### src/rtl/seq_hit_logger.sv
`default_nettype none
// ============================================================================
// Module  : seq_hit_logger
// Brief   : Timestamps rising edges of a detector output and buffers them in a
//           first-word-fall-through FIFO, with saturating hit/drop counters.
// Revision: 1.0 - initial release
// ============================================================================
module seq_hit_logger #(
    parameter int TS_W  = 16,
    parameter int DEPTH = 8,
    parameter int CNT_W = 8
) (
    input  logic                     clk,
    input  logic                     reset,
    input  logic                     en,
    input  logic                     clr,
    input  logic                     det_in,
    output logic                     out_valid,
    output logic [TS_W-1:0]          out_ts,
    input  logic                     out_ready,
    output logic [$clog2(DEPTH):0]   level,
    output logic [CNT_W-1:0]         hit_count,
    output logic [CNT_W-1:0]         drop_count,
    output logic                     overflow
);

    localparam int AW = $clog2(DEPTH);
    localparam int LW = AW + 1;
    localparam logic [LW-1:0]    c_full    = LW'(DEPTH);
    localparam logic [CNT_W-1:0] c_cnt_max = {CNT_W{1'b1}};

    logic [TS_W-1:0]  r_mem [DEPTH];
    logic [TS_W-1:0]  r_ts;
    logic             r_det_prev;
    logic [AW-1:0]    r_rd_ptr;
    logic [AW-1:0]    r_wr_ptr;
    logic [LW-1:0]    r_level;
    logic [CNT_W-1:0] r_hit;
    logic [CNT_W-1:0] r_drop;
    logic             r_overflow;

    logic w_event;
    logic w_pop;
    logic w_full;
    logic w_push;
    logic w_drop;
    logic w_run;

    assign w_run   = reset && !clr;
    assign w_event = det_in && !r_det_prev && en;
    assign w_pop   = out_valid && out_ready;
    assign w_full  = (r_level == c_full);
    // A pop on the same edge frees the slot, so a full FIFO still accepts.
    assign w_push  = w_event && (!w_full || w_pop);
    assign w_drop  = w_event && w_full && !w_pop;

    assign out_valid  = (r_level != '0);
    assign out_ts     = r_mem[r_rd_ptr];
    assign level      = r_level;
    assign hit_count  = r_hit;
    assign drop_count = r_drop;
    assign overflow   = r_overflow;

    always_ff @(posedge clk) begin
        if (w_run && w_push) begin
            r_mem[r_wr_ptr] <= r_ts;
        end
    end

    always_ff @(posedge clk) begin
        if (!reset) begin
            r_ts       <= '0;
            r_det_prev <= 1'b0;
            r_rd_ptr   <= '0;
            r_wr_ptr   <= '0;
            r_level    <= '0;
            r_hit      <= '0;
            r_drop     <= '0;
            r_overflow <= 1'b0;
        end else if (clr) begin
            r_ts       <= '0;
            r_det_prev <= det_in;
            r_rd_ptr   <= '0;
            r_wr_ptr   <= '0;
            r_level    <= '0;
            r_hit      <= '0;
            r_drop     <= '0;
            r_overflow <= 1'b0;
        end else begin
            r_ts       <= r_ts + 1'b1;
            r_det_prev <= det_in;
            if (w_push) begin
                r_wr_ptr <= r_wr_ptr + 1'b1;
            end
            if (w_pop) begin
                r_rd_ptr <= r_rd_ptr + 1'b1;
            end
            case ({w_push, w_pop})
                2'b10:   r_level <= r_level + 1'b1;
                2'b01:   r_level <= r_level - 1'b1;
                default: r_level <= r_level;
            endcase
            if (w_event && (r_hit != c_cnt_max)) begin
                r_hit <= r_hit + 1'b1;
            end
            if (w_drop) begin
                if (r_drop != c_cnt_max) begin
                    r_drop <= r_drop + 1'b1;
                end
                r_overflow <= 1'b1;
            end
        end
    end

endmodule
`default_nettype wire

### config.mk
export PLATFORM = ihp-sg13g2
export DESIGN_NAME = seq_hit_logger
export DESIGN_NICKNAME = d
export VERILOG_FILES = /design/src/rtl/seq_hit_logger.sv
export SDC_FILE = /design/constraint.sdc
export NUM_CORES = 1
export LEC_CHECK = 0
export BUFFER_PORTS_ARGS = -buffer_cell sg13g2_buf_2
export CORE_ASPECT_RATIO = 0.6
export CORE_UTILIZATION = 35
export CTS_CLUSTER_SIZE = 7
export DETAILED_ROUTE_END_ITERATION = 8
export GPL_ROUTABILITY_DRIVEN = 1
export SLEW_MARGIN = 20
export SYNTH_ARGS = -nofsm -noshare
export SYNTH_HDL_FRONTEND = slang
export SYNTH_SLANG_ARGS = --single-unit
export TNS_END_PERCENT = 10
### constraint.sdc
create_clock -name clk -period 2 [get_ports clk]
set_input_delay 0.4 -clock clk [delete_from_list [all_inputs] [get_ports clk]]
set_output_delay 0.4 -clock clk [all_outputs]
set_load 0.02 [all_outputs]
==> metrics.md, run 1 <==
| Metric | Value |
|---|---|
| Seq/Total Area, Yosys | `between 50% and 60%` |
| Gate power share | `~1.6%` |
| IO buf count | `43` |
| ANT cells | `0` |
| CP Data Required Time | `between 1.5 and 2 ns` |
| CP Launch Type | `register` |
| Via count | `a little over 5000` |
| Fillers | `2500` |
| DR DRC count | `0` |
| Drt first pass iters | `4` |
| Synth cell types | `33` |
| Synthesis-to-layout area growth | `19.5%` |
| Starting density of the core | `between 30% and 40%` |
| CTS buffer count | `49` |
| Largest net degree at the start of global routing | `17` |
| Clock Sinks | `between 150 and 200` |
| Total Routing Usage GR | `approximately 5.8%` |
| Most common cell in the netlist | `dfrbpq_1` |
| Max Slew Vio Count | `0` |
| Peak supply drop | `0.0206 V` |
| Antenna viol nets, final | `0` |
| Worst rel slew slack | `a little over four fifths` |
| Area contributors post-synth | `dfrbpq_1, mux2_1, mux4_1` |
| Largest buffer count on any clock path | `3` |
| H-tree depth | `5` |
| Total power | `8.47 mW` |
| Post-CTS setup buffers | `0` |
| Final global-route overflow total | `0` |
| Hold Buf Count CTS | `0` |
| Via/cell ratio | `between 5 and 6` |
| Status | `finished with violations` |
| Leakage | `1640 nW` |
| Synth cell count leaders | `dfrbpq_1, mux2_1, nor2_1` |
| Tapcells | `0` |
| Area leader, netlist | `dfrbpq_1` |
| Worst Path Arrival | `1.50 ns` |
| Violated checks | `fanout limit` |
| Critical Path Fanout Max | `5` |
| Setup TNS Final | `0 ns` |
| Max-fanout violation count | `1` |
| Tightest Pin Transition | `0.381 ns` |
| Routed length per instance | `27.9 µm` |
| Compound-Gate Fraction of Synth Area | `between 1.5 and 2%` |
| Post-synth top area share | `56.0%` |
| RSZ-0062 raised after global routing | `no` |
| Number of DRC markers in iteration 0 | `between 100 and 150` |
| Ys Warns | `1` |
| First-pass GRT wire length | `between 40000 and 50000 µm` |
| Switch share | `around 15%` |
| Fin nets | `between 900 and 1000` |
| Initial antenna violation count | `0` |
| Endpoints failing hold | `0` |
| Synthesized-area fraction occupied by and/or/nand/nor cells | `~9%` |
| Share of layout cells above drive strength 1 | `about an eighth` |
| Final Setup Violations | `0` |
| # IOs | `between 40 and 50` |
| Clk root buf | `buf_8` |
| Core area | `0.0428 mm²` |
| Finished Core Util | `between 40 and 50%` |
| TritonCTS clock tree | `built` |
| Power Internal | `just over 7 mW` |
| Critical path capture point type | `output port` |
| Total power per unit cell area | `around 460 mW/mm²` |
| Sw Pwr | `about 1.3 mW` |
| Hold crit path type | `input port to register` |
| Reg power frac | `approximately 56%` |
| Worst-path clk slew | `~0.03 ns` |
| Die H | `197 µm` |
| Vias in the first global route | `about 5700` |
| Max-Cap Viols | `0` |
| Top FF cell, synth | `dfrbpq_1` |
| Syn Area/Cell | `approximately 24 µm²` |
| Synthesis-stage register bit count | `~180` |
| Setup CP Type | `register to output port` |
| Post-layout min period | `about 1.9 ns` |
| FMAX | `about 530 MHz` |
| Die footprint | `between 0.06 and 0.07 mm²` |
| Clock Skews | `approximately 0.0069 ns` |
| Chip Width | `305 µm` |
| Mux cell area share after synthesis | `about a quarter` |
| Placement Rows | `42` |
| Total Wirelength | `approximately 26000 µm` |
| XOR/XNOR Fraction of Synth Area | `under 10%` |
| # resized after CTS | `0` |
| Routability cong. | `between 0.4 and 0.5` |
| Dpl hpwl | `18400 µm` |
| Fin crit share | `a little over nine tenths` |
| Synthesized area | `around 0.015 mm²` |
| Largest family of logic cells by synthesized area | `multiplexers` |
| Clk network pwr share | `42.2%` |
| Mapped Cells | `~630` |
| Worst skew pair latency | `around 0.37 ns` |
## power by group through the flow
stage	Combinational (mW)	Clock, mW	Sequential, mW
floorplan	0.103	0	4.80
global placement	0.126	0	4.80
detailed placement	0.127	0	4.80
CTS	0.128	3.63	4.76
global route	0.151	3.79	4.76
finish	0.132	3.57	4.76
## worst paths after layout
kind / startpoint / end / slack, ns / cells after the start
worst max-delay path: register / out_ts[3] / 0.10 / 4
worst min-delay path: det_in / r_det_prev / 0.19 / 2
worst max register to register: r_det_prev / r_mem[1][13] / 0.42 / 7
worst min register to register: overflow / overflow / 0.29 / 2
## registers in the layout (all words and copies together), names as in the netlist, named ones only
register,cells
r_det_prev,1
hit_count,8
r_mem,128
r_wr_ptr,3
drop_count,8
level,4
overflow,1
r_rd_ptr,3
r_ts,16
## layout by cell type, fill, tap and decap left out, types with 14 or more instances in the layout
master / netlist / routed
nand2_1: 14 / 14
buf_1: 31 / 58
mux2_1: 150 / 150
a21oi_1: 17 / 17
inv_1: 16 / 31
buf_8: 12 / 33
nor2_1: 40 / 40
buf_2: 13 / 52
nand3_1: 18 / 18
nand4_1: 16 / 16
nor3_1: 17 / 17
tiehi: 1 / 175
dfrbpq_1: 175 / 175
buf_16: 0 / 16
mux4_1: 32 / 32
## layout make-up
class                   instances  area (µm²)  share of cell area (%)
inverters                      16        87.1                   0.476
clock inverters                15        81.6                   0.446
flip-flops and latches        175        8570                    46.8
repair buffers                111         907                    4.96
clock buffers                  49        1500                    8.22
tie cells                     175        1270                    6.94
multi-input cells             375        5880                    32.1
## cells by family after synthesis
group                     Yosys count
DFF                               175
muxes                             182
xor gates and xnor gates           18
and+or+nand+nor                   145
other                               1
buffers and inverters              82
AOI/OAI and AO/OA                  30
## per-stage QoR
stage	cell area, µm²	hold WS (ns)	setup WS (ns)	instances
4_1_cts	18300	0.165	0.0556	916
6_report	18300	0.188	0.104	916
2_1_floorplan	16600	0.298	0.631	807
5_1_grt	18300	0.159	0.00693	916
3_5_place_dp	16700	0.285	0.164	852
3_3_place_gp	16700	0.282	0.157	852
## worst max-delay path: stages, from the launching register on
cell and delay, ns:
dfrbpq_1 0.28, buf_1 0.29, mux4_1 0.30, mux2_1 0.15
buf_2 0.11
## layer usage
layer,vias up,share of wire (%),global-route usage (%),wire [µm]
Metal1,2814,-,-,-
Metal2,2291,49,12.5,12500
Metal3,40,50,10.8,12900
Metal4,0,0.76,0,194
Metal5,-,0,0,0
(Power assumes the default switching activity.)
==> inputs of run 2 (changes only) <==
Settings changed: CORE_UTILIZATION 35 to 45.
==> metrics.md, run 2 (same netlist as run 1, synthesis figures left out) <==
| Metric | Value |
|---|---|
| Status | `finished with violations` |
| Violated checks | `fanout limit` |
| # IOs | `44` |
| Routability cong. | `0.464` |
| Largest net degree at the start of global routing | `17` |
| Share of layout cells above drive strength 1 | `between 10% and 20%` |
| Area of the multi-input gates | `0.00588 mm²` |
| Worst skew pair latency | `0.37 ns` |
| Fillers | `roughly 1700` |
| TritonCTS clock tree | `built` |
| Most common cell after layout, fill and taps aside | `tiehi` |
| Worst rel slew slack | `around four fifths` |
| Most frequent cells in the layout | `tiehi, dfrbpq_1, mux2_1, buf_1, buf_2` |
| First-pass GRT wire length | `approximately 41000 µm` |
| CP Data Required Time | `1.60 ns` |
| Max-fanout violation count | `1` |
| Total Routing Usage GR | `about 7.5%` |
| Critical Path Fanout Max | `7` |
| Metal4 Wirelength | `slightly above 400 µm` |
| Hold Path Origin | `det_in` |
| Antenna viol nets, final | `0` |
| Worst r2r src | `level[3]` |
| CTS buffer count | `about 50` |
| Initial antenna violation count | `0` |
| Worst Path Arrival | `between 1 and 1.5 ns` |
| Routed length per instance | `just under 30 µm` |
| DR WL Metal3 | `around 13000 µm` |
| Reg2reg setup slack | `0.56 ns` |
| Dpl hpwl | `around 20000 µm` |
| ANT cells | `0` |
| Clock Skews | `between 0.007 and 0.008 ns` |
| Number of DRC markers in iteration 0 | `between 200 and 250` |
| Core area | `0.0332 mm²` |
| Leakage | `around 1000 nW` |
| Hold crit path type | `input port to register` |
| Max FFs per register | `128` |
| RR Endpoint | `r_mem[5][8]` |
| CP Launch Type | `register` |
| Total power | `~8.4 mW` |
| Largest regs | `r_mem: 128 flops, r_ts: 16 flops` |
| Critical path capture point type | `output port` |
| Starting density of the core | `roughly 46%` |
| IO buf count | `43` |
| Largest buffer count on any clock path | `3` |
| Total Wirelength | `approximately 27000 µm` |
| Fin crit share | `about 92%` |
| Via count | `about 5400` |
| Hold EP | `r_det_prev` |
| Vias in the first global route | `~5800` |
| Tightest Pin Transition | `0.461 ns` |
| Synthesis-to-layout area growth | `19.7%` |
| Drt first pass iters | `4` |
| Die footprint | `0.0486 mm²` |
| Biggest register | `r_mem` |
| Worst-path clk slew | `0.03 ns` |
| Via/cell ratio | `a little under 6` |
| Tapcells | `0` |
| Post-layout min period | `~1.8 ns` |
| Sequential cell area | `between 0.008 and 0.009 mm²` |
| Finished Core Util | `~55%` |
| FMAX | `approximately 540 MHz` |
| Fin nets | `a little over 900` |
| Endpoints failing hold | `0` |
| Clk root buf | `buf_8` |
| Final Setup Violations | `0` |
| Max Slew Vio Count | `0` |
| Hold Crit Depth | `2` |
| Final global-route overflow total | `0` |
| Worst Reg-to-Reg Cells | `6` |
| RSZ-0062 raised after global routing | `no` |
| Setup TNS Final | `0 ns` |
| Max-Cap Viols | `0` |
| Total power per unit cell area | `461 mW/mm²` |
| Peak supply drop | `0.00372 V` |
| Metal2 Routed Length | `13400 µm` |
| Die H | `about 180 µm` |
| Chip Width | `about 270 µm` |
| Setup CP Type | `register to output port` |
| DR DRC count | `0` |
| H-tree depth | `5` |
| Hold Buf Count CTS | `0` |
| Clock Sinks | `175` |
| Placement Rows | `37` |
[run 2: worst max-delay path by stage]
stage          startpoint      endpoint  slack [ns]
2_1_floorplan    register     out_ts[0]        0.63
5_1_grt          register    out_ts[11]        0.04
3_3_place_gp        reset  r_mem[2][13]        0.18
4_1_cts          register    out_ts[11]        0.10
6_report         register    out_ts[11]        0.16
3_5_place_dp        reset  r_mem[2][14]        0.20
[run 2: timing repair]
action,in CTS,in global routing
setup buffers,0,0
gates resized for setup,2,0
endpoints found under the hold margin,0,0
endpoints found under the setup margin,5,0
[run 2: report_power, final]
group          total (mW)  internal, mW  switching (mW)
clock network        3.55          2.39            1.15
registers            4.76          4.76         0.00744
logic               0.133        0.0410          0.0919
total                8.45          7.19            1.25
[run 2: stage by stage]
stage	setup slack (ns)	hold WS [ns]	cells	cell area, µm²
finish	0.157	0.197	919	18300
global route	0.0368	0.166	919	18300
CTS	0.104	0.179	919	18300
detailed placement	0.197	0.284	855	16700
global placement	0.181	0.287	855	16700
floorplan	0.631	0.298	807	16600
[run 2: area by class of cell]
type,count,area share (%)
repair buffers,114,5.13
tie cells,175,6.93
multi-input cells,375,32.1
inverters,16,0.475
clock buffers,49,8.20
clock inverters,15,0.445
flip-flops and latches,175,46.8
[run 2: routing by layer]
| layer | share of wire [%] | global-route usage, % |
|---|---|---|
| Metal5 | 0 | 0 |
| Metal2 | 50 | 17.1 |
| Metal4 | 1.5 | 0 |
| Metal3 | 48 | 13.2 |
[run 2: worst max-delay path: stages, from the launching register on]
cell and delay, ns:
dfrbpq_2 0.28, buf_2 0.21, mux4_1 0.29, mux2_1 0.18, buf_2 0.12
==> inputs of run 3 (changes only) <==
Settings changed: CORE_ASPECT_RATIO 0.6 to 1.5.
==> metrics.md, run 3 (same netlist as run 1, synthesis figures left out) <==
| Metric | Value |
|---|---|
| Status | `finished with violations` |
| Violated checks | `fanout limit` |
| Metal4 Wirelength | `around 190 µm` |
| Worst setup margin | `between 0.1 and 0.15 ns` |
| Worst Reg-to-Reg Cells | `6` |
| Max Slew Vio Count | `0` |
| # resized after CTS | `0` |
| DR DRC count | `0` |
| Fillers | `roughly 1800` |
| First-pass GRT wire length | `39400 µm` |
| Share of layout cells above drive strength 1 | `between 10% and 20%` |
| Starting density of the core | `45.7%` |
| Synthesis-to-layout area growth | `19.6%` |
| Critical path capture point type | `output port` |
| Largest net degree at the start of global routing | `17` |
| H-tree depth | `5` |
| Most frequent cells in the layout | `dfrbpq_1, tiehi, mux2_1, buf_1, buf_2` |
| TritonCTS clock tree | `built` |
| Metal2 Routed Length | `14900 µm` |
| Tightest Pin Transition | `around 0.48 ns` |
| DR WL Metal3 | `approximately 10000 µm` |
| Tapcells | `0` |
| Vias in the first global route | `between 5000 and 6000` |
| Max-fanout violation count | `1` |
| Setup CP Type | `register to output port` |
| Die footprint | `0.0484 mm²` |
| Setup TNS Final | `0 ns` |
| CP top delay family | `buffers and inverters` |
| Pre-CTS setup slack | `just over 0.07 ns` |
| Routability cong. | `0.491` |
| Leakage | `approximately 1100 nW` |
| CP cell instances | `buf_4 -> buf_8 -> mux4_1 -> mux2_1 -> buf_2` |
| IO buf count | `43` |
| Clk root buf | `buf_8` |
| Via/cell ratio | `between 5 and 6` |
| ANT cells | `0` |
| Initial antenna violation count | `0` |
| CP Depth | `5` |
| Endpoints failing hold | `0` |
| Total power per unit cell area | `459 mW/mm²` |
| CP Data Required Time | `1.60 ns` |
| CTS buffer count | `roughly 50` |
| Total Routing Usage GR | `7.11%` |
| Clock Skews | `about 0.0075 ns` |
| Number of DRC markers in iteration 0 | `between 200 and 250` |
| Fin crit share | `a little over nine tenths` |
| Worst Path Arrival | `roughly 1.5 ns` |
| Worst skew pair latency | `0.37 ns` |
| Clock Sinks | `175` |
| Chip Width | `approximately 190 µm` |
| Biggest register | `r_mem` |
| RSZ-0062 raised after global routing | `no` |
| Placement Rows | `just under 60` |
| Hold crit path type | `input port to register` |
| Hold Buf Count CTS | `0` |
| Drt first pass iters | `4` |
| Core area | `~0.034 mm²` |
| Via count | `around 5200` |
| Critical Path Fanout Max | `8` |
| Routed length per instance | `approximately 27 µm` |
| Fin nets | `around 910` |
| Slowest CP cell | `dfrbpq_1` |
| Final global-route overflow total | `0` |
| # IOs | `44` |
| FMAX | `around 530 MHz` |
| CP Launch Type | `register` |
| Crit path buffers/inverters | `3` |
| Antenna viol nets, final | `0` |
| Max-Cap Viols | `0` |
| Largest buffer count on any clock path | `3` |
| Post-CTS setup buffers | `0` |
| Post-layout min period | `roughly 1.9 ns` |
| Worst-path clk slew | `0.03 ns` |
| Peak supply drop | `a little over 0.007 V` |
| Max incr delay on CP | `about 0.31 ns` |
| Die H | `approximately 260 µm` |
| Final Setup Violations | `0` |
| Dpl hpwl | `~19000 µm` |
| Largest regs | `r_mem: 128 flops, r_ts: 16 flops` |
| Total Wirelength | `about 25000 µm` |
| Hold Crit Depth | `2` |
| Max FFs per register | `around 130` |
| Worst rel slew slack | `roughly four fifths` |
## run 3: cell count changes in the layout (fill, tap and decap cells not counted), sizes merged
cell  before  now
buf      163  159
## run 3: final timing paths
kind | from | to | slack (ns)
max | register | out_ts[1] | 0.13
max reg2reg | r_det_prev | r_mem[1][9] | 0.33
min reg2reg | overflow | overflow | 0.31
min | det_in | r_det_prev | 0.19
## run 3: power by group
group / internal (mW) / switching, mW
combinational: 0.0399 / 0.0902
sequential: 4.76 / 0.00716
clock: 2.39 / 1.12
## run 3: final cells by class
class | count | area (µm²) | area share (%)
Clock inverter | 15 | 81.6 | 0.446
Tie cell | 175 | 1270 | 6.93
Clock buffer | 49 | 1500 | 8.21
Multi-Input combinational cell | 375 | 5880 | 32.1
Inverter | 16 | 87.1 | 0.475
Sequential cell | 175 | 8570 | 46.8
Timing Repair Buffer | 110 | 931 | 5.08
## run 3: through the flow
step	cells	hold WS [ns]	cell area [µm²]	power, mW	util, %
2_1_floorplan	807	0.298	16600	4.90	-
3_3_place_gp	851	0.289	16700	4.93	49.9
3_5_place_dp	851	0.308	16700	4.93	49.9
4_1_cts	915	0.175	18300	8.44	54.7
5_1_grt	915	0.165	18300	8.63	54.7
6_report	915	0.195	18300	8.41	54.7
## run 3: metal layers
metal	track usage, %	share of wire, %
Metal5	0	0.028
Metal4	0	0.77
Metal3	10.6	40
Metal2	18.5	59
